File: src/rtl/vic_pkg.sv
// Shared VIC constants and types: register-file geometry, source count, dispatcher states.
// Latency: n/a (declarations only).
// Backpressure: n/a.
package vic_pkg;

  // Register-file geometry, shared with the VIC configuration register file.
  localparam int CONFREG_WIDTH = 4;
  localparam int ARRAY_LENGTH  = 32;
  localparam int ENA_INDEX     = 31;

  // One register-file entry per source, plus the global enable entry.
  localparam int NUM_SRC    = ARRAY_LENGTH - 1;
  localparam int PRIO_WIDTH = CONFREG_WIDTH;
  localparam int ID_WIDTH   = 5;

  typedef enum logic [1:0] {
    IDLE    = 2'd0,
    OFFER   = 2'd1,
    SERVICE = 2'd2
  } vic_state_e;

endpackage

File: src/rtl/vic_prio_tree.sv
// Picks the highest-priority eligible source; ties go to the lowest index.
// Latency: purely combinational, zero cycles.
// Backpressure: none; the result is recomputed from the inputs every cycle.
//   eligible_i : per-source eligibility (pending, unmasked, globally enabled)
//   prio_i     : packed priorities, source i at [4i+3:4i]
//   valid_o/id_o/prio_o : winner present, its index and its priority
module vic_prio_tree
  import vic_pkg::*;
(
  input  logic [NUM_SRC-1:0]            eligible_i,
  input  logic [NUM_SRC*PRIO_WIDTH-1:0] prio_i,
  output logic                          valid_o,
  output logic [ID_WIDTH-1:0]           id_o,
  output logic [PRIO_WIDTH-1:0]         prio_o
);

  logic                  best_vld;
  logic [ID_WIDTH-1:0]   best_id;
  logic [PRIO_WIDTH-1:0] best_prio;
  logic [PRIO_WIDTH-1:0] cand;

  // Scanning upward with a strict compare keeps the earliest (lowest) index
  // on equal priorities.
  always_comb begin
    best_vld  = 1'b0;
    best_id   = '0;
    best_prio = '0;
    cand      = '0;
    for (int i = 0; i < NUM_SRC; i++) begin
      cand = prio_i[i*PRIO_WIDTH +: PRIO_WIDTH];
      if (eligible_i[i] && (!best_vld || (cand > best_prio))) begin
        best_vld  = 1'b1;
        best_id   = ID_WIDTH'(i);
        best_prio = cand;
      end
    end
  end

  assign valid_o = best_vld;
  assign id_o    = best_id;
  assign prio_o  = best_prio;

endmodule

File: src/rtl/vic_priority_dispatcher.sv
// Captures interrupt edges, selects the top eligible source and runs the offer/ack/eoi handshake.
// Latency: edge -> pending 1 cycle, -> best 2 cycles, -> o_irq 3 cycles; config change -> o_irq 2 cycles.
// Backpressure: an offer is held until i_ack; no new offer is made while a source is in service.
//   clk, rst (async, active-low)
//   i_irq       : level request lines, rising edge sets pending
//   i_buffer    : per-source priorities (0 = masked), i_enable : global enable
//   i_ack/i_eoi : CPU acknowledge / end-of-interrupt
//   o_irq, o_irq_id, o_irq_prio, o_active, o_pending : registered status to the CPU
module vic_priority_dispatcher
  import vic_pkg::*;
(
  input  logic                          clk,
  input  logic                          rst,
  input  logic [NUM_SRC-1:0]            i_irq,
  input  logic [NUM_SRC*PRIO_WIDTH-1:0] i_buffer,
  input  logic                          i_enable,
  input  logic                          i_ack,
  input  logic                          i_eoi,
  output logic                          o_irq,
  output logic [ID_WIDTH-1:0]           o_irq_id,
  output logic [PRIO_WIDTH-1:0]         o_irq_prio,
  output logic                          o_active,
  output logic [NUM_SRC-1:0]            o_pending
);

  logic [NUM_SRC-1:0]    irq_q;
  logic                  cap_en_q;
  logic [NUM_SRC-1:0]    pending_q, pending_d;
  logic [NUM_SRC-1:0]    edge_set, ack_clr, eligible;

  logic                  tree_vld;
  logic [ID_WIDTH-1:0]   tree_id;
  logic [PRIO_WIDTH-1:0] tree_prio;
  logic                  best_valid_q;
  logic [ID_WIDTH-1:0]   best_id_q;
  logic [PRIO_WIDTH-1:0] best_prio_q;

  vic_state_e            state_q, state_d;
  logic [ID_WIDTH-1:0]   id_q, id_d;
  logic [PRIO_WIDTH-1:0] prio_q, prio_d;
  logic                  irq_out_q, active_q;
  logic                  ack_take;

  // cap_en_q stays low for the first clock after reset so that a line already
  // high at release only loads irq_q and is not mistaken for a rising edge.
  assign edge_set  = i_irq & ~irq_q & {NUM_SRC{cap_en_q}};
  assign ack_clr   = ack_take ? (NUM_SRC'(1) << id_q) : '0;
  // A new edge on the source being acknowledged wins over the clear.
  assign pending_d = (pending_q & ~ack_clr) | edge_set;

  always_comb begin
    eligible = '0;
    for (int i = 0; i < NUM_SRC; i++) begin
      eligible[i] = pending_q[i] && (i_buffer[i*PRIO_WIDTH +: PRIO_WIDTH] != '0) && i_enable;
    end
  end

  vic_prio_tree u_prio_tree (
    .eligible_i (eligible),
    .prio_i     (i_buffer),
    .valid_o    (tree_vld),
    .id_o       (tree_id),
    .prio_o     (tree_prio)
  );

  always_comb begin
    state_d  = state_q;
    id_d     = id_q;
    prio_d   = prio_q;
    ack_take = 1'b0;
    case (state_q)
      IDLE: begin
        if (best_valid_q) begin
          state_d = OFFER;
          id_d    = best_id_q;
          prio_d  = best_prio_q;
        end
      end
      OFFER: begin
        // Ack refers to whatever is on o_irq_id now, so it beats withdraw/re-latch.
        if (i_ack) begin
          ack_take = 1'b1;
          state_d  = SERVICE;
        end else if (!best_valid_q) begin
          state_d = IDLE;
        end else if (best_prio_q > prio_q) begin
          id_d   = best_id_q;
          prio_d = best_prio_q;
        end
      end
      SERVICE: begin
        if (i_eoi) begin
          state_d = IDLE;
        end
      end
      default: state_d = IDLE;
    endcase
  end

  always_ff @(posedge clk or negedge rst) begin
    if (!rst) begin
      irq_q        <= '0;
      cap_en_q     <= 1'b0;
      pending_q    <= '0;
      best_valid_q <= 1'b0;
      best_id_q    <= '0;
      best_prio_q  <= '0;
      state_q      <= IDLE;
      id_q         <= '0;
      prio_q       <= '0;
      irq_out_q    <= 1'b0;
      active_q     <= 1'b0;
    end else begin
      irq_q        <= i_irq;
      cap_en_q     <= 1'b1;
      pending_q    <= pending_d;
      best_valid_q <= tree_vld;
      best_id_q    <= tree_id;
      best_prio_q  <= tree_prio;
      state_q      <= state_d;
      id_q         <= id_d;
      prio_q       <= prio_d;
      irq_out_q    <= (state_d == OFFER);
      active_q     <= (state_d == SERVICE);
    end
  end

  assign o_irq      = irq_out_q;
  assign o_irq_id   = id_q;
  assign o_irq_prio = prio_q;
  assign o_active   = active_q;
  assign o_pending  = pending_q;

endmodule

File: config.mk
export PLATFORM = asap7
export DESIGN_NAME = vic_priority_dispatcher
export DESIGN_NICKNAME = d
export VERILOG_FILES = /design/src/rtl/vic_pkg.sv /design/src/rtl/vic_prio_tree.sv /design/src/rtl/vic_priority_dispatcher.sv
export SDC_FILE = /design/constraint.sdc
export NUM_CORES = 1
export LEC_CHECK = 0
export BUFFER_PORTS_ARGS = -buffer_cell BUFx2_ASAP7_75t_R
export CORE_ASPECT_RATIO = 2
export CORE_UTILIZATION = 30
export CORNER = TC
export CTS_BUF_LIST = BUFx4_ASAP7_75t_R BUFx8_ASAP7_75t_R
export DETAILED_ROUTE_END_ITERATION = 16
export GPL_ROUTABILITY_DRIVEN = 0
export PLACE_DENSITY = 0.51
export SLEW_MARGIN = 0
export SYNTH_ARGS = -nofsm -noshare
export SYNTH_HDL_FRONTEND = slang
export SYNTH_HIERARCHICAL = 1
export SYNTH_MINIMUM_KEEP_SIZE = 0
export SYNTH_SLANG_ARGS = --single-unit
export TNS_END_PERCENT = 20
File: constraint.sdc
# times in ps, capacitances in fF
create_clock -name clk -period 6150 [get_ports clk]
set_input_delay 922.5 -clock clk [delete_from_list [all_inputs] [get_ports clk]]
set_output_delay 922.5 -clock clk [all_outputs]
set_load 5 [all_outputs]
==> results.md <==
- The number of hold-repair buffers added at the cts stage is 0.
- The number of pins with negative max-slew slack in the final report was 0.
- Setup repair after global routing left no endpoint under its margin.
- After detailed routing, the number of vias per cell comes to 7.93.
- Summing every instance area after synthesis gives 173 um^2.
- From synthesis to final layout, the design area changed by 13.6%.
- The number of nets in the layout is 1865.
- Measured on the finished design, the core utilization comes to 34.4%.
- The run finished with clean final reports.
- The initialized floorplan defines 125 standard-cell rows.
- Port buffering added 201 buffers.
- For the worst setup path, the data arrival time is 5082 ps.
- The number of setup buffers added after CTS is 0.
- The per-instance average area after synthesis is 0.119 um^2.
- The largest driver fanout on the critical path is 16.
- The warning count from the yosys run is 33.
- The register cell area after layout is 31.8 um^2.
- The worst clock skew is 4.70 ps.
- The setup violation total in the final timing report is 0.
- Fill cells in the final layout number 2915.
- The CTS tree is built.
- After clock tree synthesis, the clock-pin slew on the worst setup and hold paths is 18 ps.
- STA classifies the critical path startpoint as an input pin.
- Counting every instance in the synthesized netlist gives 1454.
- The root buffer cell is BUFx8_ASAP7_75t_R.
- The total overflow left after global routing is 0.
- The post-route netlist has 35.7% of its cells at a drive strength greater than 1.
- The effective utilization at floorplan is 30.3%.
- The worst path uses 81.9% of the clock period.
- In the layout the commonest cells are 200 x BUFx2_ASAP7_75t_R, 185 x INVx1_ASAP7_75t_R, 103 x NAND2x1_ASAP7_75t_R, 103 x AO21x1_ASAP7_75t_R, 92 x AND3x1_ASAP7_75t_R.
- The number of levels in the clock H-tree is 3.
- The min-delay analysis places its worst path in the category register to register.
- The worst setup path is of the input pin to register kind.
- Sequential elements use 18.4% of the synthesized area.
- The latest clock arrival within the worst-skew pair is 56 ps.
- The overall track demand over capacity in global routing is 9.01%.
- Counting distinct cell types in the post-synthesis netlist gives 49.
- The final count of hold timing violations was 0.
- The multi-input gate area in the final layout is 129 um^2.
- The height of the chip is 36.0 um.
- The required arrival time at the worst endpoint is 6198 ps.
- In this run the remaining antenna-violating nets after routing total 0.
- Counting flops with an async set or reset pin after synthesis yields a share of 100%.
- By area the synthesized netlist is led by DFFASRHQNx1_ASAP7_75t_R 18%, AO21x1_ASAP7_75t_R 5.2%, NAND2x1_ASAP7_75t_R 5.2%, AO211x2_ASAP7_75t_R 5.1%, OA21x2_ASAP7_75t_R 4.8%.
- The number of sinks on the clock net is 84.
- At the pin with the least slew margin, the transition time is 216 ps.
- Once the clock tree was built, the resizer swapped 0 gates to a different size.
- Across all setup checks in the final design, the least slack found is 1116 ps.
- In this run the standard cell core region covers 572 um^2.
- The register bit count reported by yosys is 84.
- For this run, the top clock speed supported by timing is 0.199 GHz.
- Detailed placement ended at an HPWL of 4.48 mm.
- OpenSTA, run right after detailed placement, puts the worst setup slack at 1104 ps.
- The library cell contributing the largest single delay on the critical path is OR5x1_ASAP7_75t_R.
- The clock period minus final worst setup slack is 5034 ps.
- The average wire per cell in the routed design is 2.68 um.
- The delay of the slowest critical-path stage is 77 ps.
- The first-pass GRT wire length is 7.92 mm.
- The first detailed-routing pass took 4 iterations.
- The via count of the first global-routing pass is 14.4k.
- The sum of negative setup slack is 0 ps.
- The aggregate routed wire length is 5.26 mm.
- The detailed router placed 15.5k vias in this run.
- The number of antenna diodes in the final layout is 0.
- The share of the synthesized area in the top cell type is 18.4%.
- The residual DRC count is 0.
- The number of clock buffers inserted by TritonCTS is 9.
- Entering global routing, the biggest net connects 48 pins.
- For this block, the initial DRC count from the detailed router was 301.
- The reported max-cap violation count is 0.
- During I/O placement, the number of pins put on the boundary was 202.
- The buffer depth of the longest clock path is 2.
- STA classifies the critical path endpoint as a register.
- The floorplan die area is 684 um^2.
- The cell taking the most area after synthesis is DFFASRHQNx1_ASAP7_75t_R.
- The dominant register cell in the synthesized netlist is DFFASRHQNx1_ASAP7_75t_R.
- The commonest non-fill, non-tap cell in the layout is BUFx2_ASAP7_75t_R.
- The horizontal extent of the die is 19.0 um.
- The worst slew slack as a fraction of its limit is 32.5%.
==> metrics by stage <==
step	hold slack, ps	cells	cell area, um^2
finish	57.3	1960	197
global route	58.8	1960	197
CTS	57.5	1960	197
detailed placement	57.4	1944	195
global placement	57.7	1944	195
floorplan	55.7	1538	177
==> per-layer routing <==
layer / track usage [%] / vias up / wire, um
M7: 0 / - / 0
M6: 0 / 0 / 0
M5: 1.45 / 0 / 118
M4: 2.14 / 96 / 338
M3: 21.4 / 768 / 2920
M2: 18.0 / 8750 / 1890
M1: - / 5930 / -
==> Yosys cell counts, types with 9 or more instances <==
cell	instances
OAI21x1_ASAP7_75t_R	29
OR3x1_ASAP7_75t_R	62
AND2x2_ASAP7_75t_R	78
NAND2x1_ASAP7_75t_R	103
AO22x1_ASAP7_75t_R	15
AOI221x1_ASAP7_75t_R	9
AOI22x1_ASAP7_75t_R	18
AND4x1_ASAP7_75t_R	23
DFFASRHQNx1_ASAP7_75t_R	84
MAJx2_ASAP7_75t_R	20
OA31x2_ASAP7_75t_R	12
OA21x2_ASAP7_75t_R	82
BUFx6f_ASAP7_75t_R	13
INVx1_ASAP7_75t_R	185
OA211x2_ASAP7_75t_R	71
OR2x2_ASAP7_75t_R	32
AO221x1_ASAP7_75t_R	28
BUFx2_ASAP7_75t_R	25
AO31x2_ASAP7_75t_R	12
NOR2x1_ASAP7_75t_R	50
NAND3x1_ASAP7_75t_R	14
OR5x1_ASAP7_75t_R	12
AOI21x1_ASAP7_75t_R	42
OR4x1_ASAP7_75t_R	60
AO211x2_ASAP7_75t_R	38
AOI211x1_ASAP7_75t_R	32
AO32x1_ASAP7_75t_R	37
AO21x1_ASAP7_75t_R	103
AND3x1_ASAP7_75t_R	92
==> worst paths after layout <==
path	start	to	slack [ps]	depth (start not counted)
max	i_buffer[3]	best_id_q[2]	1116	102
min	o_irq_prio[3]	o_irq_prio[3]	57	1
max reg2reg	o_pending[0]	best_id_q[2]	1955	101
min reg2reg	o_irq_prio[3]	o_irq_prio[3]	57	1
max in group asynchronous	rst	irq_q[12]	5140	2
min in group asynchronous	rst	o_pending[26]	878	1
==> critical path, delay by kind of cell <==
kind | cells | cell delay, ps
AND/OR/NAND/NOR | 23 | 977
adder cells (fa/ha/maj) | 2 | 73
buffers and inverters | 2 | 57
AO/OA/AOI/OAI | 75 | 3014
==> cell type report <==
class                           count  area share (%)
Clock buffer                       10           0.852
Clock inverter                      6           0.304
Tie cell                           85            1.89
Multi-Input combinational cell   1135            65.3
Tap cell                          250            3.70
Timing Repair Buffer              203            7.54
Sequential cell                    84            16.2
Inverter                          187            4.19
==> kinds of logic (layout without fill, tap and decap cells) <==
kind of cell,count (synthesis),in the layout,share of synthesized area (%)
simple gates,553,553,30.1
buf+inv,234,406,7.39
fa+ha+maj,20,20,1.51
compound gates,562,562,42.6
other cells,1,85,0.0252
flops,84,84,18.4
==> state kept, by name (all words and copies together), names as in the netlist <==
name          cells
o_irq_prio        4
irq_q            31
o_active          1
state_q           1
o_irq_id          5
best_valid_q      1
best_prio_q       4
best_id_q         5
o_pending        31
cap_en_q          1
Power is left out: the tool's default activity adds up to more than one toggle a clock period on the data nets, which glitch-free logic cannot reach.
